This design was run with modified .lib files in place of the original ASAP7 PDK's. Gate delays, capacitances and power were changed (see the excerpt below), so these are not the results of the original ASAP7. The PDK's .lef, .gds and wire RC files are unchanged.

<file path="src/rtl/deal_sequencer.sv">
// Deal sequencer: moves cards from the shuffled-deck memory into hole, flop, turn and river registers.
// Optional macro BURN_CARDS_EN inserts one burn card before the flop, turn and river.
module deal_sequencer #(
  parameter int DECK_SIZE  = 52,
  parameter int RD_LATENCY = 1,
  parameter int CARD_W     = 6
) (
  input  logic                   clk,
  input  logic                   reset,
  input  logic                   deal_start,
  input  logic                   stage_req,
  input  logic [1:0]             stage_sel,
  output logic                   busy,
  output logic                   stage_done,
  output logic                   error,
  output logic                   deck_rd_en,
  output logic [5:0]             deck_rd_addr,
  input  logic [CARD_W-1:0]      deck_rd_data,
  output logic [1:0][CARD_W-1:0] player1_cards,
  output logic [1:0][CARD_W-1:0] player2_cards,
  output logic [2:0][CARD_W-1:0] flop_cards,
  output logic [CARD_W-1:0]      turn_card,
  output logic [CARD_W-1:0]      river_card,
  output logic [5:0]             deck_ptr
);

  typedef enum logic [2:0] {S_IDLE, S_BURN, S_ISSUE, S_WAIT, S_DONE} state_e;
  typedef enum logic [2:0] {ST_HOLE = 3'd0, ST_FLOP = 3'd1, ST_TURN = 3'd2,
                            ST_RIVER = 3'd3, ST_NONE = 3'd4} stage_e;

`ifdef BURN_CARDS_EN
  localparam logic BURN_EN = 1'b1;
`else
  localparam logic BURN_EN = 1'b0;
`endif

  localparam logic [6:0] BURN_CNT   = {6'd0, BURN_EN};
  localparam logic [6:0] DECK_LIMIT = 7'(DECK_SIZE);
  localparam int         WCNT_W     = (RD_LATENCY > 1) ? $clog2(RD_LATENCY) : 1;
  localparam logic [WCNT_W-1:0] WAIT_LAST = WCNT_W'(RD_LATENCY - 1);

  state_e                   state_q, state_d;
  stage_e                   stage_q, stage_d;
  stage_e                   exp_q, exp_d;
  stage_e                   req_stage;
  logic                     req_ok;
  logic [5:0]               ptr_q, ptr_d;
  logic [1:0]               idx_q, idx_d;
  logic [WCNT_W-1:0]        wcnt_q, wcnt_d;
  logic                     error_q, error_d;
  logic [1:0][CARD_W-1:0]   p1_q, p1_d, p2_q, p2_d;
  logic [2:0][CARD_W-1:0]   flop_q, flop_d;
  logic [CARD_W-1:0]        turn_q, turn_d, river_q, river_d;

  function automatic logic [6:0] cards_needed(input stage_e s);
    case (s)
      ST_HOLE: cards_needed = 7'd4;
      ST_FLOP: cards_needed = 7'd3 + BURN_CNT;
      default: cards_needed = 7'd1 + BURN_CNT;
    endcase
  endfunction

  function automatic logic [1:0] last_idx(input stage_e s);
    case (s)
      ST_HOLE: last_idx = 2'd3;
      ST_FLOP: last_idx = 2'd2;
      default: last_idx = 2'd0;
    endcase
  endfunction

  // NOTE: every variable gets its hold value first so no path through the block infers a latch.
  always_comb begin
    state_d = state_q;
    stage_d = stage_q;
    exp_d   = exp_q;
    ptr_d   = ptr_q;
    idx_d   = idx_q;
    wcnt_d  = wcnt_q;
    error_d = 1'b0;
    p1_d    = p1_q;
    p2_d    = p2_q;
    flop_d  = flop_q;
    turn_d  = turn_q;
    river_d = river_q;

    // stage_sel is 2 bits, so it never matches ST_NONE after the river.
    req_stage = stage_e'({1'b0, stage_sel});
    req_ok    = (req_stage == exp_q) &&
                (({1'b0, ptr_q} + cards_needed(req_stage)) <= DECK_LIMIT);

    unique case (state_q)
      S_IDLE: begin
        if (stage_req) begin
          if (req_ok) begin
            stage_d = req_stage;
            idx_d   = 2'd0;
            state_d = (req_stage != ST_HOLE && BURN_EN) ? S_BURN : S_ISSUE;
          end else begin
            error_d = 1'b1;
          end
        end
      end
      S_BURN: begin
        ptr_d   = ptr_q + 6'd1;
        state_d = S_ISSUE;
      end
      S_ISSUE: begin
        ptr_d   = ptr_q + 6'd1;
        wcnt_d  = '0;
        state_d = S_WAIT;
      end
      S_WAIT: begin
        if (wcnt_q == WAIT_LAST) begin
          unique case (stage_q)
            ST_HOLE: begin
              if (idx_q[0]) p2_d[idx_q[1]] = deck_rd_data;
              else          p1_d[idx_q[1]] = deck_rd_data;
            end
            ST_FLOP: begin
              case (idx_q)
                2'd0:    flop_d[0] = deck_rd_data;
                2'd1:    flop_d[1] = deck_rd_data;
                default: flop_d[2] = deck_rd_data;
              endcase
            end
            ST_TURN:  turn_d  = deck_rd_data;
            ST_RIVER: river_d = deck_rd_data;
            default: ;
          endcase
          if (idx_q == last_idx(stage_q)) begin
            state_d = S_DONE;
          end else begin
            idx_d   = idx_q + 2'd1;
            state_d = S_ISSUE;
          end
        end else begin
          wcnt_d = wcnt_q + 1'b1;
        end
      end
      S_DONE: begin
        case (stage_q)
          ST_HOLE:  exp_d = ST_FLOP;
          ST_FLOP:  exp_d = ST_TURN;
          ST_TURN:  exp_d = ST_RIVER;
          default:  exp_d = ST_NONE;
        endcase
        state_d = S_IDLE;
      end
      default: state_d = S_IDLE;
    endcase

    if (stage_req && state_q != S_IDLE) error_d = 1'b1;

    // A new hand overrides everything, including a simultaneous request.
    if (deal_start) begin
      state_d = S_IDLE;
      exp_d   = ST_HOLE;
      ptr_d   = '0;
      idx_d   = '0;
      wcnt_d  = '0;
      error_d = 1'b0;
      p1_d    = '0;
      p2_d    = '0;
      flop_d  = '0;
      turn_d  = '0;
      river_d = '0;
    end
  end

  // NOTE: sequential state uses non-blocking assignments only; the card registers are few
  // enough to reset like any other flop rather than being treated as a memory.
  always_ff @(posedge clk or posedge reset) begin
    if (reset) begin
      state_q <= S_IDLE;
      stage_q <= ST_HOLE;
      exp_q   <= ST_HOLE;
      ptr_q   <= '0;
      idx_q   <= '0;
      wcnt_q  <= '0;
      error_q <= 1'b0;
      p1_q    <= '0;
      p2_q    <= '0;
      flop_q  <= '0;
      turn_q  <= '0;
      river_q <= '0;
    end else begin
      state_q <= state_d;
      stage_q <= stage_d;
      exp_q   <= exp_d;
      ptr_q   <= ptr_d;
      idx_q   <= idx_d;
      wcnt_q  <= wcnt_d;
      error_q <= error_d;
      p1_q    <= p1_d;
      p2_q    <= p2_d;
      flop_q  <= flop_d;
      turn_q  <= turn_d;
      river_q <= river_d;
    end
  end

  assign busy          = (state_q != S_IDLE);
  assign stage_done    = (state_q == S_DONE);
  assign deck_rd_en    = (state_q == S_ISSUE);
  assign deck_rd_addr  = (state_q == S_ISSUE) ? ptr_q : 6'd0;
  assign error         = error_q;
  assign deck_ptr      = ptr_q;
  assign player1_cards = p1_q;
  assign player2_cards = p2_q;
  assign flop_cards    = flop_q;
  assign turn_card     = turn_q;
  assign river_card    = river_q;

endmodule

</file>
<file path="config.mk">
export PLATFORM = asap7
export DESIGN_NAME = deal_sequencer
export DESIGN_NICKNAME = d
export VERILOG_FILES = /design/src/rtl/deal_sequencer.sv
export SDC_FILE = /design/constraint.sdc
export NUM_CORES = 1
export LEC_CHECK = 0
export ABC_AREA = 0
export BUFFER_PORTS_ARGS = -buffer_cell BUFx2_ASAP7_75t_R
export CAP_MARGIN = 20
export CORE_UTILIZATION = 33
export CORNER = TC
export CTS_BUF_LIST = BUFx8_ASAP7_75t_R
export DETAILED_ROUTE_END_ITERATION = 10
export SYNTH_ARGS = -nofsm -noshare
export SYNTH_HDL_FRONTEND = slang
export SYNTH_SLANG_ARGS = --single-unit
export TC_NLDM_LIB_FILES = /design/modified/asap7sc7p5t_AO_RVT_TT_nldm_211120.lib /design/modified/asap7sc7p5t_INVBUF_RVT_TT_nldm_220122.lib /design/modified/asap7sc7p5t_OA_RVT_TT_nldm_211120.lib /design/modified/asap7sc7p5t_SIMPLE_RVT_TT_nldm_211120.lib /design/modified/asap7sc7p5t_SEQ_RVT_TT_nldm_220123.lib
</file>
<file path="constraint.sdc">
# times in ps, capacitances in fF
create_clock -name clk -period 300 [get_ports clk]
set_input_delay 60 -clock clk [delete_from_list [all_inputs] [get_ports clk]]
set_output_delay 60 -clock clk [all_outputs]
set_load 2 [all_outputs]
</file>
<file path="asap7_excerpts/config.mk">
# Excerpt of asap7/config.mk
# A value set with ?= is a default, which the design's own settings replace.
export DONT_USE_CELLS          = *x1p*_ASAP7* *xp*_ASAP7*
export DONT_USE_CELLS          += SDF* ICG*
export IO_PLACER_H             ?= M4
export IO_PLACER_V             ?= M5
export MIN_ROUTING_LAYER       ?= M2
export MIN_CLK_ROUTING_LAYER   ?= M4
export MAX_ROUTING_LAYER       ?= M7
</file>
<file path="asap7_excerpts/tech.lef">
# Excerpt of asap7/lef/asap7_tech_1x_201209.lef
LAYER M2
  TYPE ROUTING ;
  DIRECTION HORIZONTAL ;
  WIDTH 0.018 ;
  PITCH 0.045 0.036 ;
END M2
LAYER M3
  TYPE ROUTING ;
  DIRECTION VERTICAL ;
  PITCH 0.036 ;
  WIDTH 0.018 ;
END M3
LAYER M4
  TYPE ROUTING ;
  DIRECTION HORIZONTAL ;
  PITCH 0.048 ;
  WIDTH 0.024 ;
END M4
LAYER M5
  TYPE ROUTING ;
  DIRECTION VERTICAL ;
  PITCH 0.048 ;
  WIDTH 0.024 ;
END M5
LAYER M6
  TYPE ROUTING ;
  DIRECTION HORIZONTAL ;
  PITCH 0.064 ;
  WIDTH 0.032 ;
END M6
LAYER M7
  TYPE ROUTING ;
  DIRECTION VERTICAL ;
  PITCH 0.064 ;
  WIDTH 0.032 ;
  TYPE ROUTING ;
  DIRECTION VERTICAL ;
END M7
# Excerpt of asap7/lef/asap7sc7p5t_28_R_1x_220121a.lef
SITE asap7sc7p5t
  CLASS CORE ;
  SIZE 0.054 BY 0.270 ;
END asap7sc7p5t
</file>
<file path="asap7_excerpts/setRC.tcl">
# Excerpt of asap7/setRC.tcl
# Resistance in kohm and capacitance in fF, per um of wire. Final timing uses extracted values instead.
set_layer_rc -layer M2 -resistance 4.62311E-02 -capacitance 1.84542E-01
set_layer_rc -layer M3 -resistance 3.63251E-02 -capacitance 1.53955E-01
set_layer_rc -layer M4 -resistance 2.03083E-02 -capacitance 1.89434E-01
set_layer_rc -layer M5 -resistance 1.93005E-02 -capacitance 1.71593E-01
set_layer_rc -layer M6 -resistance 1.18619E-02 -capacitance 1.76146E-01
set_layer_rc -layer M7 -resistance 1.25311E-02 -capacitance 1.47030E-01
set_wire_rc -signal -resistance 3.23151E-02 -capacitance 1.73323E-01
set_wire_rc -clock -resistance 5.13971E-02 -capacitance 1.44549E-01
</file>
<file path="asap7_excerpts/modified/cells.lib">
/* Modified .lib (not the original ASAP7 values) */
/* An excerpt, not the whole library; the values are the modified ones that the flow read. It holds,
   for a selection of cell families, the type with the most total area after synthesis of the first
   run. Some cells of the worst setup path after synthesis of the first run are included. Delay
   tables are given for some arcs of that path, cut to the rows and columns near its slews and
   loads. Of an arc's conditions, only those that set its delay on the path are kept. The other
   tables are samples, cut to their first index points. All files have the units and conditions of
   the first. Other cells, attributes and tables are omitted. */
/* /design/modified/asap7sc7p5t_AO_RVT_TT_nldm_211120.lib (modified) */
library (asap7sc7p5t_AO_RVT_TT_nldm_211120) {
  delay_model : table_lookup;
  capacitive_load_unit (1,ff);
  leakage_power_unit : "1pW";
  time_unit : "1ps";
  voltage_unit : "1V";
  nom_voltage : 0.7;
  lu_table_template (delay_template_7x7_x1) {
    variable_1 : input_net_transition;
    variable_2 : total_output_net_capacitance;
  }
  power_lut_template (power_template_7x7_x1) {
    variable_1 : input_transition_time;
    variable_2 : total_output_net_capacitance;
  }
  cell (AO21x1_ASAP7_75t_R) {
    area : 0.08748;
    leakage_power () {
      value : 52.1732;
    }
    pin (Y) {
      direction : output;
      function : "(A1 * A2) + (B)";
      timing () {
        related_pin : "A1";
        timing_sense : positive_unate;
        timing_type : combinational;
        cell_rise (delay_template_7x7_x1) {
          index_1 ("5, 10");
          index_2 ("0.72, 1.44, 2.88");
          values ( \
            "13.6311, 16.3065, 21.1681", \
            "14.5368, 17.211, 22.068" \
          );
        }
      }
      internal_power () {
        related_pin : "B";
        when : "(!A1 * !A2)";
        rise_power (power_template_7x7_x1) {
          index_1 ("5, 10");
          index_2 ("0.72, 1.44");
          values ( \
            "0.146554, 0.152433", \
            "0.140522, 0.146069" \
          );
        }
      }
    }
    pin (A1) {
      direction : input;
      capacitance : 0.66723;
      rise_capacitance : 0.66723;
      fall_capacitance : 0.656975;
    }
    pin (A2) {
      direction : input;
      capacitance : 0.684024;
      rise_capacitance : 0.684024;
      fall_capacitance : 0.683532;
    }
    pin (B) {
      direction : input;
      capacitance : 0.684884;
      rise_capacitance : 0.677412;
      fall_capacitance : 0.684884;
    }
  }
}
/* /design/modified/asap7sc7p5t_INVBUF_RVT_TT_nldm_220122.lib (modified) */
library (asap7sc7p5t_INVBUF_RVT_TT_nldm_211120) {
  lu_table_template (delay_template_7x7_x1) {
    variable_1 : input_net_transition;
    variable_2 : total_output_net_capacitance;
  }
  power_lut_template (power_template_7x7_x1) {
    variable_1 : input_transition_time;
    variable_2 : total_output_net_capacitance;
  }
  cell (BUFx2_ASAP7_75t_R) {
    area : 0.0729;
    leakage_power () {
      value : 95.4982;
    }
    pin (Y) {
      direction : output;
      function : "A";
      timing () {
        related_pin : "A";
        timing_sense : positive_unate;
        timing_type : combinational;
        cell_rise (delay_template_7x7_x1) {
          index_1 ("5, 10");
          index_2 ("1.44, 2.88, 5.76");
          values ( \
            "22.4522, 26.8481, 34.7694", \
            "24.809, 29.1125, 37.179" \
          );
        }
      }
    }
    pin (A) {
      direction : input;
      capacitance : 0.683877;
      rise_capacitance : 0.683877;
      fall_capacitance : 0.683814;
    }
  }
  cell (INVx1_ASAP7_75t_R) {
    area : 0.04374;
    leakage_power () {
      value : 19.9519;
    }
    pin (Y) {
      direction : output;
      function : "!A";
      timing () {
        related_pin : "A";
        timing_sense : negative_unate;
        timing_type : combinational;
        cell_rise (delay_template_7x7_x1) {
          index_1 ("5, 10");
          index_2 ("0.72, 1.44");
          values ( \
            "5.94015, 8.46348", \
            "7.48145, 9.98967" \
          );
        }
      }
      internal_power () {
        related_pin : "A";
        rise_power (power_template_7x7_x1) {
          index_1 ("5, 10, 20");
          index_2 ("0.72, 1.44, 2.88");
          values ( \
            "0.133734, 0.137233, 0.139597", \
            "0.127861, 0.131162, 0.132173", \
            "0.125802, 0.127888, 0.132036" \
          );
        }
      }
    }
    pin (A) {
      direction : input;
      capacitance : 0.595131;
      rise_capacitance : 0.595131;
      fall_capacitance : 0.594861;
    }
  }
}
/* /design/modified/asap7sc7p5t_OA_RVT_TT_nldm_211120.lib (modified) */
library (asap7sc7p5t_OA_RVT_TT_nldm_211120) {
  lu_table_template (delay_template_7x7_x1) {
    variable_1 : input_net_transition;
    variable_2 : total_output_net_capacitance;
  }
  cell (OA211x2_ASAP7_75t_R) {
    area : 0.11664;
    leakage_power () {
      value : 64.9629;
    }
    pin (Y) {
      direction : output;
      function : "(A1 * B * C) + (A2 * B * C)";
      timing () {
        related_pin : "A1";
        timing_sense : positive_unate;
        timing_type : combinational;
        cell_rise (delay_template_7x7_x1) {
          index_1 ("5, 10, 20");
          index_2 ("1.44, 2.88");
          values ( \
            "31.5195, 36.5357", \
            "33.2077, 38.2302", \
            "36.916, 41.9203" \
          );
        }
      }
    }
    pin (A1) {
      direction : input;
      capacitance : 0.517378;
      rise_capacitance : 0.51211;
      fall_capacitance : 0.517378;
    }
    pin (A2) {
      direction : input;
      capacitance : 0.547922;
      rise_capacitance : 0.54765;
      fall_capacitance : 0.547922;
    }
    pin (B) {
      direction : input;
      capacitance : 0.417441;
      rise_capacitance : 0.417441;
      fall_capacitance : 0.410802;
    }
    pin (C) {
      direction : input;
      capacitance : 0.428721;
      rise_capacitance : 0.428721;
      fall_capacitance : 0.419607;
    }
  }
}
/* /design/modified/asap7sc7p5t_SIMPLE_RVT_TT_nldm_211120.lib (modified) */
library (asap7sc7p5t_SIMPLE_RVT_TT_nldm_211120) {
  lu_table_template (delay_template_7x7_x1) {
    variable_1 : input_net_transition;
    variable_2 : total_output_net_capacitance;
  }
  cell (AND2x2_ASAP7_75t_R) {
    area : 0.08748;
    pin (Y) {
      direction : output;
      function : "(A * B)";
      timing () {
        related_pin : "B";
        timing_sense : positive_unate;
        timing_type : combinational;
        cell_rise (delay_template_7x7_x1) {
          index_1 ("20, 40");
          index_2 ("1.44, 2.88, 5.76");
          values ( \
            "23.3674, 26.8388, 32.9393", \
            "28.31, 31.8663, 38.037" \
          );
        }
      }
    }
    pin (A) {
      direction : input;
      capacitance : 0.502659;
      rise_capacitance : 0.502659;
      fall_capacitance : 0.488907;
    }
    pin (B) {
      direction : input;
      capacitance : 0.547375;
      rise_capacitance : 0.547066;
      fall_capacitance : 0.547375;
    }
  }
  cell (AND3x1_ASAP7_75t_R) {
    area : 0.08748;
    leakage_power () {
      value : 46.3496;
    }
    pin (Y) {
      direction : output;
      function : "(A * B * C)";
    }
    pin (A) {
      direction : input;
      capacitance : 0.613345;
      rise_capacitance : 0.612666;
      fall_capacitance : 0.613345;
    }
    pin (B) {
      direction : input;
      capacitance : 0.575136;
      rise_capacitance : 0.575136;
      fall_capacitance : 0.562745;
    }
    pin (C) {
      direction : input;
      capacitance : 0.574382;
      rise_capacitance : 0.574382;
      fall_capacitance : 0.560848;
    }
  }
  cell (NAND2x1_ASAP7_75t_R) {
    area : 0.08748;
    leakage_power () {
      value : 48.3548;
    }
    pin (Y) {
      direction : output;
      function : "(!A) + (!B)";
      timing () {
        related_pin : "A";
        timing_sense : negative_unate;
        timing_type : combinational;
        cell_rise (delay_template_7x7_x1) {
          index_1 ("5, 10, 20");
          index_2 ("0.72, 1.44, 2.88");
          values ( \
            "8.92431, 11.4735, 16.4456", \
            "10.3995, 13.0324, 17.9879", \
            "13.5456, 16.1289, 21.1458" \
          );
        }
      }
    }
    pin (A) {
      direction : input;
      capacitance : 1.34665;
      rise_capacitance : 1.34665;
      fall_capacitance : 1.2974;
    }
    pin (B) {
      direction : input;
      capacitance : 1.34685;
      rise_capacitance : 1.34483;
      fall_capacitance : 1.34685;
    }
  }
  cell (NOR2x1_ASAP7_75t_R) {
    area : 0.08748;
    leakage_power () {
      value : 32.8251;
    }
    pin (Y) {
      direction : output;
      function : "(!A * !B)";
      timing () {
        related_pin : "A";
        timing_sense : negative_unate;
        timing_type : combinational;
        cell_rise (delay_template_7x7_x1) {
          index_1 ("5, 10");
          index_2 ("0.72, 1.44");
          values ( \
            "9.02126, 11.7484", \
            "10.4828, 13.2314" \
          );
        }
      }
    }
    pin (A) {
      direction : input;
      capacitance : 1.16158;
      rise_capacitance : 1.11794;
      fall_capacitance : 1.16158;
    }
    pin (B) {
      direction : input;
      capacitance : 1.17993;
      rise_capacitance : 1.17993;
      fall_capacitance : 1.17706;
    }
  }
  cell (OR3x1_ASAP7_75t_R) {
    area : 0.08748;
    leakage_power () {
      value : 57.2962;
    }
    pin (Y) {
      direction : output;
      function : "(A) + (B) + (C)";
      timing () {
        related_pin : "C";
        timing_sense : positive_unate;
        timing_type : combinational;
        cell_fall (delay_template_7x7_x1) {
          index_1 ("10, 20, 40, 80");
          index_2 ("1.44, 2.88, 5.76");
          values ( \
            "33.9776, 40.1658, 50.8388", \
            "36.1445, 42.3071, 53.0149", \
            "40.0167, 46.222, 56.8996", \
            "45.6688, 52.0895, 62.9528" \
          );
        }
      }
    }
    pin (A) {
      direction : input;
      capacitance : 0.857688;
      rise_capacitance : 0.857688;
      fall_capacitance : 0.854647;
    }
    pin (B) {
      direction : input;
      capacitance : 0.80194;
      rise_capacitance : 0.785527;
      fall_capacitance : 0.80194;
    }
    pin (C) {
      direction : input;
      capacitance : 0.802355;
      rise_capacitance : 0.784411;
      fall_capacitance : 0.802355;
    }
  }
  cell (OR5x1_ASAP7_75t_R) {
    area : 0.11664;
    pin (Y) {
      direction : output;
      function : "(A) + (B) + (C) + (D) + (E)";
      timing () {
        related_pin : "E";
        timing_sense : positive_unate;
        timing_type : combinational;
        cell_fall (delay_template_7x7_x1) {
          index_1 ("20, 40, 80, 160");
          index_2 ("2.88, 5.76");
          values ( \
            "62.6296, 74.9633", \
            "65.993, 78.3251", \
            "71.227, 83.6726", \
            "78.1501, 90.8841" \
          );
        }
      }
    }
    pin (A) {
      direction : input;
      capacitance : 0.749158;
      rise_capacitance : 0.749158;
      fall_capacitance : 0.747181;
    }
    pin (B) {
      direction : input;
      capacitance : 0.681017;
      rise_capacitance : 0.664326;
      fall_capacitance : 0.681017;
    }
    pin (C) {
      direction : input;
      capacitance : 0.678609;
      rise_capacitance : 0.661439;
      fall_capacitance : 0.678609;
    }
    pin (D) {
      direction : input;
      capacitance : 0.679522;
      rise_capacitance : 0.662709;
      fall_capacitance : 0.679522;
    }
    pin (E) {
      direction : input;
      capacitance : 0.733619;
      rise_capacitance : 0.715588;
      fall_capacitance : 0.733619;
    }
  }
  cell (TIEHIx1_ASAP7_75t_R) {
    area : 0.04374;
    leakage_power () {
      value : 0.517331;
    }
    pin (H) {
      direction : output;
      function : "1";
    }
  }
  cell (XNOR2x1_ASAP7_75t_R) {
    area : 0.17496;
    pin (Y) {
      direction : output;
      function : "(A * B) + (!A * !B)";
      timing () {
        related_pin : "B";
        timing_sense : positive_unate;
        timing_type : combinational;
        when : "A";
        cell_fall (delay_template_7x7_x1) {
          index_1 ("40, 80");
          index_2 ("2.88, 5.76");
          values ( \
            "46.8642, 58.0054", \
            "57.5985, 68.7624" \
          );
        }
      }
      timing () {
        related_pin : "B";
        timing_sense : negative_unate;
        timing_type : combinational;
        when : "!A";
        cell_rise (delay_template_7x7_x1) {
          index_1 ("20, 40, 80");
          index_2 ("0.72, 1.44");
          values ( \
            "18.4446, 22.5703", \
            "23.1602, 28.0603", \
            "29.8931, 36.0299" \
          );
        }
      }
    }
    pin (A) {
      direction : input;
      capacitance : 1.70191;
      rise_capacitance : 1.66472;
      fall_capacitance : 1.70191;
    }
    pin (B) {
      direction : input;
      capacitance : 1.69831;
      rise_capacitance : 1.68609;
      fall_capacitance : 1.69831;
    }
  }
  cell (XOR2x2_ASAP7_75t_R) {
    area : 0.16038;
    leakage_power () {
      value : 148.363;
    }
    pin (Y) {
      direction : output;
      function : "(A * !B) + (!A * B)";
    }
    pin (A) {
      direction : input;
      capacitance : 1.03134;
      rise_capacitance : 0.939845;
      fall_capacitance : 1.03134;
    }
    pin (B) {
      direction : input;
      capacitance : 1.08867;
      rise_capacitance : 1.08867;
      fall_capacitance : 1.08006;
    }
  }
}
/* /design/modified/asap7sc7p5t_SEQ_RVT_TT_nldm_220123.lib (modified) */
library (asap7sc7p5t_SEQ_RVT_TT_nldm_220123) {
  lu_table_template (delay_template_7x7) {
    variable_1 : input_net_transition;
    variable_2 : total_output_net_capacitance;
  }
  power_lut_template (passive_power_template_7x1) {
    variable_1 : input_transition_time;
  }
  cell (DFFASRHQNx1_ASAP7_75t_R) {
    area : 0.37908;
    leakage_power () {
      value : 201.988;
    }
    pin (QN) {
      direction : output;
      function : "IQN";
      timing () {
        related_pin : "CLK";
        timing_sense : non_unate;
        timing_type : rising_edge;
        cell_fall (delay_template_7x7) {
          index_1 ("5, 10");
          index_2 ("2.88, 5.76");
          values ( \
            "90.0696, 108.065", \
            "92.3868, 110.382" \
          );
        }
      }
    }
    pin (CLK) {
      direction : input;
      capacitance : 0.453641;
      rise_capacitance : 0.453641;
      fall_capacitance : 0.451874;
      internal_power () {
        when : "(!D * !RESETN * !SETN * !QN)";
        rise_power (passive_power_template_7x1) {
          index_1 ("5, 10, 20");
          values ( \
            "0.405861, 0.401444, 0.394027" \
          );
        }
      }
    }
    pin (D) {
      direction : input;
      capacitance : 0.550445;
      rise_capacitance : 0.550445;
      fall_capacitance : 0.54758;
    }
    pin (RESETN) {
      direction : input;
      capacitance : 0.724994;
      rise_capacitance : 0.724994;
      fall_capacitance : 0.722578;
    }
    pin (SETN) {
      direction : input;
      capacitance : 1.05786;
      rise_capacitance : 1.0557;
      fall_capacitance : 1.05786;
    }
    ff (IQN,IQNN) {
      clear : "!SETN";
      clocked_on : "CLK";
      next_state : "!D";
      preset : "!RESETN";
    }
  }
}
</file>
Results with the modified .lib:
After elaboration in Yosys (flattened, before gate mapping)
Cells that the tools add are included.
{"block": "totals", "reg_bits": 72, "in_bits": 12, "word_cells": 132, "output_inout_bits": 70}
{"block": "classes", "reduce_logical": 32, "mux": 59, "eq_ne": 18, "add_sub_neg": 4, "n_lt_le_gt_ge": 3}
{"cell": "two-way mux 12 bit", "n": 10}
{"cell": "two-way mux 6 bit", "n": 15}
{"cell": "two-way mux 18 bit", "n": 4}
{"cell": "bitwise mux 12 bit", "n": 2}
{"cell": "two-way mux 3 bit", "n": 7}
{"cell": "AND reduction 4 bit", "n": 5}
{"cell": "nonzero test 2 bit", "n": 10}
{"cell": "two-way mux 2 bit", "n": 7}
{"cell": "!= test 3 bit, second input constant", "n": 4}
{"cell": "case mux 3 bit (4 select lines)", "n": 1}
{"cell": "AND reduction 3 bit", "n": 4}
{"cell": "case mux 3 bit (3 select lines)", "n": 1}
{"cell": "nonzero test 3 bit", "n": 3}
{"cell": "case mux 2 bit (2 select lines)", "n": 2}
{"cell": "adder 6 x 7 -> 7 bit", "n": 1}
{"cell": "less-or-equal comparator 7 x 6 -> 1 bit, second input constant", "n": 1}
{"cell": "two-way mux 1 bit", "n": 7}
{"cell": "adder 6 x 1 -> 6 bit, second input constant", "n": 1}
{"cell": "demux 6 bit (select 1 bit)", "n": 1}
{"cell": "== test 2 x 1 -> 1 bit, second input constant", "n": 3}
{"cell": "== test 3 x 2 -> 1 bit, second input constant", "n": 2}
{"cell": "logical NOT 3 bit", "n": 2}
{"cell": "case mux 3 bit (2 select lines)", "n": 1}
{"cell": "AND reduction 5 bit", "n": 1}
{"cell": "15 further kinds", "n": 21}

Depth between registers and ports, before layout
Gate-level depths: netlist of the first run.
{"block": "depth", "word_depth": 10, "mapped_depth": 8, "ltp_nobuf": 5}

Worst setup path after synthesis of the first run
Ideal clock, no wire load.
{"block": "synth_path", "kind": "register to register", "from": "register state_q[1]", "to": "register ptr_q[5] (netlist: deck_ptr[5])", "synth_period_minus_slack_ps": 340.4, "setup_ps": 25.2, "t_arrival_ps": 315.3, "n_path_buf": 0, "setup_slack_ps": -40.4, "stages_incl_launch_ff": 6, "required_ps": 274.8, "path_cell_list": "DFFASRHQNx1 -> XNOR2x1 -> OR5x1 -> OR3x1 -> XNOR2x1 -> AND2x2"}
{"block": "synth_via", "elab_chain_len": 3, "word_cells_on_any_way": 4, "classes_between": "eq/ne: 2; reduce/logical: 2"}
{"element": "start: declaration", "line_no": "42", "source": "state_e state_q, state_d;"}
{"element": "start signal: assignment", "line_no": "187", "source": "state_q <= state_d;"}
{"element": "== test 3 x 2 -> 1 bit / == test 3 x 1 -> 1 bit (equally long branches)", "line_no": "91", "source": "unique case (state_q)"}
{"element": "OR reduction 2 bit (no source line) *"}
{"element": "nonzero test 2 bit (no source line) *"}
{"element": "end signal: assignment", "line_no": "190", "source": "ptr_q <= ptr_d;"}
{"element": "end: declaration", "line_no": "47", "source": "logic [5:0] ptr_q, ptr_d;"}
Every way passes the cells marked *; elsewhere a longest branch is shown, timed or not.
A chain may end at the register's enable or synchronous reset.

Worst setup path after layout of the first run
{"block": "layout_path", "from": "register state_q[0]", "to": "output deck_rd_addr[5]"}
{"block": "layout_via", "elab_chain_len": 2}
{"element": "== test 3 x 2 -> 1 bit", "line_no": "205", "source": "assign deck_rd_addr = (state_q == S_ISSUE) ? ptr_q : 6'd0;"}
{"element": "two-way mux 6 bit", "line_no": "205"}
{"element": "end: declaration", "line_no": "17", "source": "output logic [5:0] deck_rd_addr,"}
No other way between the ends.

Cells and area after synthesis of the first run, for the excerpt's cell types
{"lib_cell": "DFFASRHQNx1", "n": 71, "area_um2": 26.915}
{"lib_cell": "AO21x1", "n": 44, "area_um2": 3.849}
{"lib_cell": "INVx1", "n": 82, "area_um2": 3.587}
{"lib_cell": "OA211x2", "n": 21, "area_um2": 2.449}
{"lib_cell": "NAND2x1", "n": 20, "area_um2": 1.750}
{"lib_cell": "OR3x1", "n": 20, "area_um2": 1.750}
{"lib_cell": "AND3x1", "n": 15, "area_um2": 1.312}
{"lib_cell": "NOR2x1", "n": 14, "area_um2": 1.225}
{"lib_cell": "BUFx2", "n": 14, "area_um2": 1.021}
{"lib_cell": "AND2x2", "n": 11, "area_um2": 0.962}
{"lib_cell": "XOR2x2", "n": 3, "area_um2": 0.481}
{"lib_cell": "XNOR2x1", "n": 2, "area_um2": 0.350}
{"lib_cell": "OR5x1", "n": 1, "area_um2": 0.117}
{"lib_cell": "TIEHIx1", "n": 1, "area_um2": 0.044}
{"lib_cell": "types not in the excerpt (15)", "n": 49, "area_um2": 6.182}
{"lib_cell": "all cells", "n": 368, "area_um2": 51.992}

Slew, load and delay along the worst setup path after synthesis of the first run
Ideal clock, no wire load.
{"block": "synth_path_start", "kind": "register to register", "launch_clock_arrival_ps": 0.0}
{"lib_cell": "DFFASRHQNx1", "arc": "CLK to QN", "edge_in_out": "rise to fall", "in_slew_ps": 0.0, "fanout": 6, "output_load_fF": 5.59, "cell_delay_ps": 104.7}
{"lib_cell": "XNOR2x1", "arc": "B to Y", "edge_in_out": "fall to fall", "in_slew_ps": 74.2, "fanout": 4, "output_load_fF": 3.23, "cell_delay_ps": 57.4}
{"lib_cell": "OR5x1", "arc": "E to Y", "edge_in_out": "fall to fall", "in_slew_ps": 47.7, "fanout": 4, "output_load_fF": 3.47, "cell_delay_ps": 69.5}
{"lib_cell": "OR3x1", "arc": "C to Y", "edge_in_out": "fall to fall", "in_slew_ps": 37.6, "fanout": 2, "output_load_fF": 2.26, "cell_delay_ps": 43.1}
{"lib_cell": "XNOR2x1", "arc": "B to Y", "edge_in_out": "fall to rise", "in_slew_ps": 24.3, "fanout": 1, "output_load_fF": 0.55, "cell_delay_ps": 18.4}
{"lib_cell": "AND2x2", "arc": "B to Y", "edge_in_out": "rise to rise", "in_slew_ps": 23.9, "fanout": 1, "output_load_fF": 0.55, "cell_delay_ps": 22.2}
{"block": "synth_path_end", "t_arrival_ps": 315.3, "required_ps": 274.8, "setup_slack_ps": -40.4}

Results with the modified .lib:
==> impl_metrics.py, run 1 <==
metrics = {
    "timing": {
        "slew_violations": 0,
        "final.setup.worst_slack_ps": -77.4,
        "hold_slack_ps": 11.8,
        "min_period_ps": 377,
        "hold_violations": 0,
        "fmax_mhz": 2650,
        "setup_viol": 40,
        "rsz0062_at_grt": "yes",
        "period_share": 1.26,
        "tns_ps": -1334,
        "max_slew_margin": 0.623,
        "tightest_slew_ps": 121,
        "finalClockSkew_ps": 4.04,
    },
    "layout": {
        "drive_gt1_frac": 0.363,
        "fin_area_sq_um": 69.8,
        "final_common_cell": "INVx1",
        "finish.net_count": 571,
        "n_antenna_cell": 0,
        "stdcell_count": 656,
        "area_growth_syn_to_layout_pct": 34.2,
        "n_fill_cell": 838,
        "final_cell_mix": "75 x INVx1, 71 x DFFASRHQNx1, 71 x TIEHIx1",
    },
    "yosys": {
        "synthXorXnorAreaFrac": 0.0222,
        "synth_compound_area_frac": 0.189,
        "ys_seq_elements": 71,
        "netlist_area_sq_um": 52.0,
        "synth_comb_area_leader": "compound AO/OA/AOI/OAI gates",
        "avgSynthCellArea_sq_um": 0.141,
        "yosysTopAreaCellShare": 0.518,
        "synthAdderAreaFrac": 0,
        "yosysWarnings": 1,
        "async_flop_share": 1.00,
        "synth.distinct_cells": 29,
        "ys_seq_area_frac": 0.518,
        "synth-simple-area-share": 0.171,
        "ys_dominant_reg_cell": "DFFASRHQNx1",
        "ys_top_cells_by_area": "DFFASRHQNx1 52%, AO21x1 7.4%, INVx1 6.9%",
        "syn-instance-count": 368,
        "synth_top_area_cell": "DFFASRHQNx1",
    },
    "clock_network": {
        "clock_sinks": 71,
        "clock_latency_ps": 75,
        "cts_root_buf": "BUFx8",
        "cts_max_level": 3,
        "clk_pin_slew_ps": 20,
        "cts_tree": "built",
        "numCtsBuffers": 9,
        "clk_path_buf_depth": 2,
    },
    "place": {
        "place_congestion": 0.546,
        "port_buffers": 81,
        "postPlaceCellArea_sq_um": 65.0,
        "dp.final_hpwl_microns": 906,
        "dp.cells": 620,
    },
    "setup_path": {
        "rr_startpoint": "state_q[0]$_DFFE_PP0P_",
        "reg2reg_to": "deck_ptr[5]$_DFFE_PP0P_",
        "cp-endpoint": "deck_rd_addr[5]",
        "arrival_ps": 317,
        "crit_start": "state_q[0]$_DFFE_PP0P_",
        "required_ps": 240,
        "rrSetupSlack_ps": -46,
        "startpoint_type": "flip-flop",
        "r2r_cells": 6,
        "crit_path_end_kind": "primary output",
        "critPathMaxFanout": 8,
        "worstSetupPathType": "flip-flop to primary output",
    },
    "die": {
        "core_area_sq_um": 155,
        "row_count": 46,
        "start_util": 0.336,
        "die_y_microns": 14.6,
        "dieArea_sq_um": 212,
        "chipWidth_microns": 14.6,
        "ios": 82,
    },
    "global_routing": {
        "grt_start_max_net_pins": 30,
        "grt_pass1_wl_mm": 1.93,
        "grt_pass1_vias": 3755,
        "track_usage": 0.0733,
        "grt_overflow": 0,
    },
    "detailed_routing": {
        "wirelength_mm": 1.25,
        "viasPerCell": 6.11,
        "wl_per_cell_microns": 1.90,
        "ant_nets": 0,
        "drt_iter0_drc": 40,
        "drc_errors": 0,
        "drt-pass1-iter-count": 4,
        "vias": 4006,
    },
    "flow_run": {
        "drv_cap": 0,
    },
    "run_status": {
        "status": "finished with violations",
        "violations": "setup timing",
    },
    "power": {
        "p_int_w": 0.000454,
        "p_switching_w": 0.000194,
        "p_clk_frac": 0.358,
        "swShare": 0.299,
        "leakage_nw": 33.5,
        "peakVddDrop_mv": 2.43,
        "power.density_nw_per_um2": 9290,
        "p_seq_frac": 0.434,
        "combPwrFrac": 0.208,
    },
    "worst_hold_path": {
        "hp-class": "input port to flip-flop",
    },
}
[metrics by stage]
step	utilization	setup slack, ps	total power, W
final	0.450	-77.4	0.000648
after detailed placement	0.420	-30.1	0.000409
after floorplan	-	-32.3	0.000376
after global routing	0.450	-85.7	0.000666
after global placement	0.420	-24.5	0.000408
after CTS	0.446	-88.4	0.000647
[critical path, stage by stage (launching register included)]
cell,delay [ps]
DFFASRHQNx1,95
BUFx3,39
INVx2,8
OR3x2,53
NOR2x1,17
BUFx3,29
[registers in the layout, summed over array words and instances, names as in the netlist, 3 cells and up]
register / cells
deck_ptr: 6
river_card: 6
exp_q: 3
player2_cards: 12
player1_cards: 12
turn_card: 6
state_q: 3
flop_cards: 18
[layer usage]
| layer | share of wire | up-vias | GRT usage | wire (microns) |
|---|---|---|---|---|
| M1 | - | 1508 | - | - |
| M5 | 0.042 | 0 | 0.0323 | 53 |
| M2 | 0.40 | 2210 | 0.166 | 494 |
| M3 | 0.47 | 230 | 0.139 | 589 |
| M7 | 0 | - | 0 | 0 |
| M4 | 0.089 | 58 | 0.0229 | 111 |
| M6 | 0 | 0 | 0 | 0 |
[cell type report]
| type | instances | area, sq um | area share |
|---|---|---|---|
| well taps | 92 | 2.68 | 0.0384 |
| multi-input cells | 197 | 20.6 | 0.296 |
| repair buffers | 127 | 10.5 | 0.151 |
| clock inverters | 6 | 0.437 | 0.00627 |
| flip-flops and latches | 71 | 26.9 | 0.386 |
| inverters | 82 | 3.72 | 0.0533 |
| clock buffers | 10 | 1.75 | 0.0251 |
| tie cells | 71 | 3.11 | 0.0445 |
[power by group through the flow]
| stage | registers [W] | clock network [W] | logic [W] |
|---|---|---|---|
| floorplan | 0.000287 | 0 | 0.0000893 |
| CTS | 0.000281 | 0.000234 | 0.000131 |
| detailed placement | 0.000289 | 0 | 0.000119 |
| global placement | 0.000289 | 0 | 0.000119 |
| finish | 0.000281 | 0.000232 | 0.000135 |
| global route | 0.000282 | 0.000243 | 0.000141 |
[Yosys cell counts, drive strengths merged (2+ instances only)]
cell type   n
AND2       11
AND3       15
AND4        7
AND5        2
AO21       44
AOI21       2
BUF        19
DFFASRHQN  71
INV        82
NAND2      20
NAND3       3
NOR2       14
OA211      21
OAI21       9
OAI22      12
OR2         3
OR3        20
XNOR2       4
XOR2        3
[cells by family after synthesis]
| group | after synthesis |
|---|---|
| AO/OA/AOI/OAI | 91 |
| XOR/XNOR | 7 |
| buffers and inverters | 101 |
| flip-flops | 71 |
| other | 1 |
| AND/OR/NAND/NOR | 97 |
[worst min-delay path by stage]
stage / from / endpoint / slack (ps) / cells after the start
after global routing: stage_req / error$_DFF_PP0_ / 8 / 2
after global placement: player1_cards[2]$_DFFE_PP0P_ / player1_cards[2]$_DFFE_PP0P_ / 78 / 1
after CTS: stage_req / error$_DFF_PP0_ / 9 / 2
after floorplan: stage_req / error$_DFF_PP0_ / 59 / 1
after detailed placement: player1_cards[1]$_DFFE_PP0P_ / player1_cards[1]$_DFFE_PP0P_ / 79 / 1
final: stage_req / error$_DFF_PP0_ / 12 / 2
[what timing repair did]
action                                  CTS  global route
gates resized for setup                  28             7
hold endpoints to repair                 13             0
hold buffers                              1             0
gates cloned                              1             1
endpoints found under the setup margin   34            66
pin swaps                                15             4
setup buffers                            14             4
No activity file was read; power rests on OpenSTA's default activity.
==> inputs of run 2 (changes only) <==
- CORE_MARGIN: unset -> 2
Results with the modified .lib:
==> impl_metrics.py, run 2 (synthesized netlist as in run 1, its figures left out) <==
metrics = {
    "setup_path": {
        "critical_path.top_delay_family": "flip-flops",
        "worstSetupPathType": "flip-flop to primary output",
        "arrival_ps": 305,
        "cp-endpoint": "deck_rd_addr[5]",
        "required_ps": 240,
        "crit_path_frequent_cell": "BUFx3",
        "crit_start": "state_q[1]$_DFFE_PP0P_",
        "rrSetupSlack_ps": -27,
        "critical_path_cell_count": 4,
        "reg2reg_to": "deck_ptr[5]$_DFFE_PP0P_",
        "slowest_delay_ps": 88,
        "crit_buf_inv": 2,
        "startpoint_type": "flip-flop",
        "rr_startpoint": "state_q[1]$_DFFE_PP0P_",
        "r2r_cells": 6,
        "crit_path_end_kind": "primary output",
        "worstPathCellList": "BUFx3 -> OR3x2 -> NOR2x1 -> BUFx3",
        "crit_slowest_cell": "DFFASRHQNx1",
        "critPathMaxFanout": 8,
    },
    "place": {
        "port_buffers": 81,
        "place_congestion": 0.540,
        "post-place-ws_ps": -27.7,
        "dp.cells": 620,
        "dp.final_hpwl_microns": 970,
        "postPlaceCellArea_sq_um": 65.2,
    },
    "layout": {
        "final_cell_mix": "78 x INVx1, 71 x DFFASRHQNx1, 71 x TIEHIx1",
        "area_growth_syn_to_layout_pct": 35.1,
        "stdcell_count": 657,
        "n_antenna_cell": 0,
        "largest_register_ffs": 18,
        "fin_area_sq_um": 70.3,
        "n_fill_cell": 793,
        "drive_gt1_frac": 0.369,
        "finish.net_count": 574,
        "final_common_cell": "INVx1",
        "post-route-util": 0.464,
    },
    "timing": {
        "max_slew_margin": 0.542,
        "finalClockSkew_ps": 3.51,
        "hold_violations": 4,
        "min_period_ps": 365,
        "slew_violations": 0,
        "setup_viol": 62,
        "tightest_slew_ps": 147,
        "period_share": 1.22,
        "final.setup.worst_slack_ps": -64.6,
        "hold_slack_ps": -1.26,
        "fmax_mhz": 2740,
        "rsz0062_at_grt": "yes",
    },
    "clock_network": {
        "cts_root_buf": "BUFx8",
        "numCtsBuffers": 9,
        "clock_sinks": 71,
        "clock_latency_ps": 75,
        "cts_max_level": 3,
        "clk_path_buf_depth": 2,
        "clk_pin_slew_ps": 20,
        "cts_tree": "built",
        "hold_buffers": 0,
    },
    "die": {
        "row_count": 45,
        "core_area_sq_um": 152,
        "ios": 82,
        "die_y_microns": 16.6,
        "dieArea_sq_um": 274,
        "start_util": 0.343,
        "chipWidth_microns": 16.6,
    },
    "power": {
        "leakage_nw": 34.3,
        "peakVddDrop_mv": 2.36,
        "power.density_nw_per_um2": 9220,
    },
    "detailed_routing": {
        "wirelength_mm": 1.32,
        "drc_errors": 0,
        "drt-pass1-iter-count": 2,
        "ant_nets": 0,
        "drt_iter0_drc": 67,
        "wl_per_cell_microns": 2.01,
        "vias": 4154,
        "viasPerCell": 6.32,
    },
    "worst_hold_path": {
        "hp-class": "input port to async pin",
    },
    "flow_run": {
        "drv_cap": 0,
    },
    "global_routing": {
        "grt_start_max_net_pins": 35,
        "track_usage": 0.0580,
        "grt_pass1_wl_mm": 2.02,
        "grt.m3_usage": 0.109,
        "grt-busiest-layer": "M2",
        "grt_overflow": 0,
        "gr-usage-m4": 0.0226,
        "grt_pass1_vias": 3683,
        "grt_util_m2": 0.130,
    },
    "run_status": {
        "violations": "hold timing, setup timing",
        "status": "finished with violations",
    },
}
==> run 2: cell count changes in the layout (fill, tap and decap cells not counted), moves of 2 or more <==
cell    previous run  this run
BUFx6f             7        11
AO21x1            42        39
INVx3              5         2
INVx1             75        78
AO21x2             3         5
==> run 2: what timing repair did <==
action / 4_1_cts / 5_1_grt
endpoints found under the setup margin: 62 / 51
gates cloned: 2 / 0
gates resized for setup: 28 / 10
pin swaps: 9 / 33
setup buffers: 15 / 6
hold endpoints to repair: 0 / 0
==> run 2: how the worst min path moves through the flow <==
stage | cells past startpoint | from | end
global route | 2 | reset | flop_cards[0]$_DFFE_PP0P_
CTS | 2 | reset | player1_cards[0]$_DFFE_PP0P_
finish | 2 | reset | player1_cards[0]$_DFFE_PP0P_
floorplan | 1 | stage_req | error$_DFF_PP0_
global placement | 1 | player1_cards[0]$_DFFE_PP0P_ | player1_cards[0]$_DFFE_PP0P_
detailed placement | 1 | player2_cards[0]$_DFFE_PP0P_ | player2_cards[0]$_DFFE_PP0P_
==> run 2: through the flow <==
stage	setup TNS, ps	power (W)
2_1_floorplan	-250	0.000376
3_3_place_gp	-348	0.000411
3_5_place_dp	-441	0.000411
4_1_cts	-650	0.000648
5_1_grt	-1795	0.000668
6_report	-1278	0.000648
==> run 2: report_power, final <==
part	switching [W]	internal, W
registers	0.00000905	0.000271
clock network	0.000106	0.000121
logic	0.0000780	0.0000633
==> run 2: area by class of cell <==
type	instances	area, sq um	share of cell area
clock buffer	10	1.75	0.0249
clock inverter	6	0.350	0.00498
inverter	82	3.70	0.0527
multi-input combinational	197	20.8	0.296
sequential	71	26.9	0.383
tap	90	2.62	0.0374
tie	71	3.11	0.0442
timing repair buffer	130	11.0	0.157
==> run 2: routing by layer <==
layer | share of wire | routed length [microns]
M2 | 0.37 | 495
M3 | 0.48 | 631
M4 | 0.11 | 147
M5 | 0.036 | 48
M6 | 0 | 0
M7 | 0 | 0
==> inputs of run 3 (changes only) <==
- CORE_ASPECT_RATIO: unset -> 0.8
- MAX_ROUTING_LAYER: unset -> M5
Results with the modified .lib:
==> impl_metrics.py, run 3 (synthesized netlist as in run 1, its figures left out) <==
metrics = {
    "power": {
        "leakage_nw": 34.7,
        "swShare": 0.292,
        "peakVddDrop_mv": 4.11,
        "power.density_nw_per_um2": 9420,
        "p_switching_w": 0.000195,
        "p_clk_frac": 0.351,
        "combPwrFrac": 0.231,
        "p_seq_frac": 0.417,
        "p_int_w": 0.000472,
    },
    "place": {
        "postPlaceCellArea_sq_um": 64.9,
        "dp.final_hpwl_microns": 983,
        "port_buffers": 81,
        "place_congestion": 0.592,
    },
    "setup_path": {
        "r2r_cells": 7,
        "rrSetupSlack_ps": -35,
        "required_ps": 240,
        "cp-endpoint": "deck_rd_addr[0]",
        "worstSetupPathType": "flip-flop to primary output",
        "rr_startpoint": "state_q[0]$_DFFE_PP0P_",
        "arrival_ps": 304,
        "startpoint_type": "flip-flop",
        "crit_start": "state_q[1]$_DFFE_PP0P_",
        "crit_path_end_kind": "primary output",
        "reg2reg_to": "player1_cards[10]$_DFFE_PP0P_",
        "critPathMaxFanout": 8,
    },
    "timing": {
        "period_share": 1.21,
        "finalClockSkew_ps": 4.30,
        "setup_viol": 59,
        "min_period_ps": 364,
        "fmax_mhz": 2750,
        "slew_violations": 0,
        "tightest_slew_ps": 126,
        "hold_violations": 0,
        "rsz0062_at_grt": "yes",
        "max_slew_margin": 0.606,
        "final.setup.worst_slack_ps": -64.0,
    },
    "layout": {
        "final_common_cell": "INVx1",
        "post-route-util": 0.470,
        "finish.net_count": 578,
        "drive_gt1_frac": 0.378,
        "largest_register_ffs": 18,
        "fin_area_sq_um": 70.8,
        "n_antenna_cell": 0,
        "multi_input_area_sq_um": 21.2,
        "n_fill_cell": 761,
        "regArea_sq_um": 26.9,
        "final_cell_mix": "77 x INVx1, 71 x BUFx2, 71 x DFFASRHQNx1, 71 x TIEHIx1, 48 x BUFx3",
        "area_growth_syn_to_layout_pct": 36.1,
    },
    "clock_network": {
        "clk_pin_slew_ps": 20,
        "cts_max_level": 3,
        "numCtsBuffers": 9,
        "cts_root_buf": "BUFx8",
        "clock_sinks": 71,
        "clk_path_buf_depth": 2,
        "clock_latency_ps": 75,
        "cts_tree": "built",
    },
    "die": {
        "core_area_sq_um": 150,
        "start_util": 0.346,
        "ios": 82,
        "die_y_microns": 15.2,
        "dieArea_sq_um": 275,
        "chipWidth_microns": 18.0,
        "row_count": 40,
    },
    "detailed_routing": {
        "drt-pass1-iter-count": 4,
        "ant_nets": 0,
        "wl_per_cell_microns": 2.07,
        "viasPerCell": 6.40,
        "wirelength_mm": 1.35,
        "wl_m3_microns": 616,
        "vias": 4169,
        "m4_length_microns": 167,
        "drt-m2-wl_microns": 514,
        "drc_errors": 0,
        "drt_iter0_drc": 39,
    },
    "global_routing": {
        "grt_pass1_wl_mm": 2.03,
        "grt_overflow": 0,
        "grt_pass1_vias": 3774,
        "grt_start_max_net_pins": 31,
        "track_usage": 0.0768,
    },
    "run_status": {
        "status": "finished with violations",
        "violations": "setup timing",
    },
    "worst_hold_path": {
        "hp-class": "input port to flip-flop",
    },
    "flow_run": {
        "drv_cap": 0,
    },
}
run 3: cell types whose count changed in the layout (fill, tap and decap cells not counted), sizes merged:
| cell | before | now |
|---|---|---|
| AND4 | 8 | 9 |
| AO21 | 44 | 45 |
| BUF | 140 | 143 |
| INV | 88 | 87 |
run 3: through the flow:
step	hold slack (ps)	TNS [ps]	setup WS (ps)	cells	power (W)
after floorplan	58.7	-250	-32.3	438	0.000376
after global placement	78.2	-313	-23.1	608	0.000412
after detailed placement	77.1	-421	-24.9	608	0.000413
after CTS	11.2	-1050	-64.8	641	0.000655
after global routing	9.20	-1836	-75.2	651	0.000685
final	12.4	-1418	-64.0	651	0.000667
run 3: layout make-up:
class                      instances  share of cell area
sequential                        71               0.380
multi-input combinational        199               0.300
timing repair buffer             132               0.159
inverter                          82              0.0523
tie                               71              0.0439
tap                               80              0.0330
clock buffer                      11              0.0272
clock inverter                     5             0.00412
run 3: power by group through the flow:
stage,clock network (W),registers (W),logic [W]
2_1_floorplan,0,0.000287,0.0000893
3_3_place_gp,0,0.000287,0.000126
3_5_place_dp,0,0.000287,0.000126
4_1_cts,0.000237,0.000278,0.000140
5_1_grt,0.000245,0.000279,0.000161
6_report,0.000234,0.000278,0.000154
run 3: how the worst min path moves through the flow:
stage                     slack, ps                           end  cells past startpoint                          from
after floorplan                  59               error$_DFF_PP0_                      1                     stage_req
after global placement           78  player1_cards[2]$_DFFE_PP0P_                      1  player1_cards[2]$_DFFE_PP0P_
after detailed placement         77          exp_q[2]$_DFFE_PP0P_                      1          exp_q[2]$_DFFE_PP0P_
after CTS                        11               error$_DFF_PP0_                      2                     stage_req
after global routing              9               error$_DFF_PP0_                      2                     stage_req
final                            12               error$_DFF_PP0_                      2                     stage_req
run 3: repair_timing:
item,CTS,global route
gates cloned,3,2
gates resized for setup,32,9
hold endpoints to repair,10,0
hold buffers,1,0
pin swaps,27,25
setup endpoints to repair,56,71
setup buffers,13,10
run 3: layer usage:
layer  up-vias  global-route usage  part of all wire
M1        1524                   -                 -
M2        2305               0.133              0.38
M3         293               0.109              0.46
M4          47              0.0336              0.12
M5           0              0.0141             0.035
M6           0                   -                 0
M7           -                   -                 0
run 3: worst max-delay path, cell delays in order (launching register included):
cell and delay (ps):
DFFASRHQNx1 87, BUFx3 41, OR3x2 55, NOR2x1 17, BUFx3 27
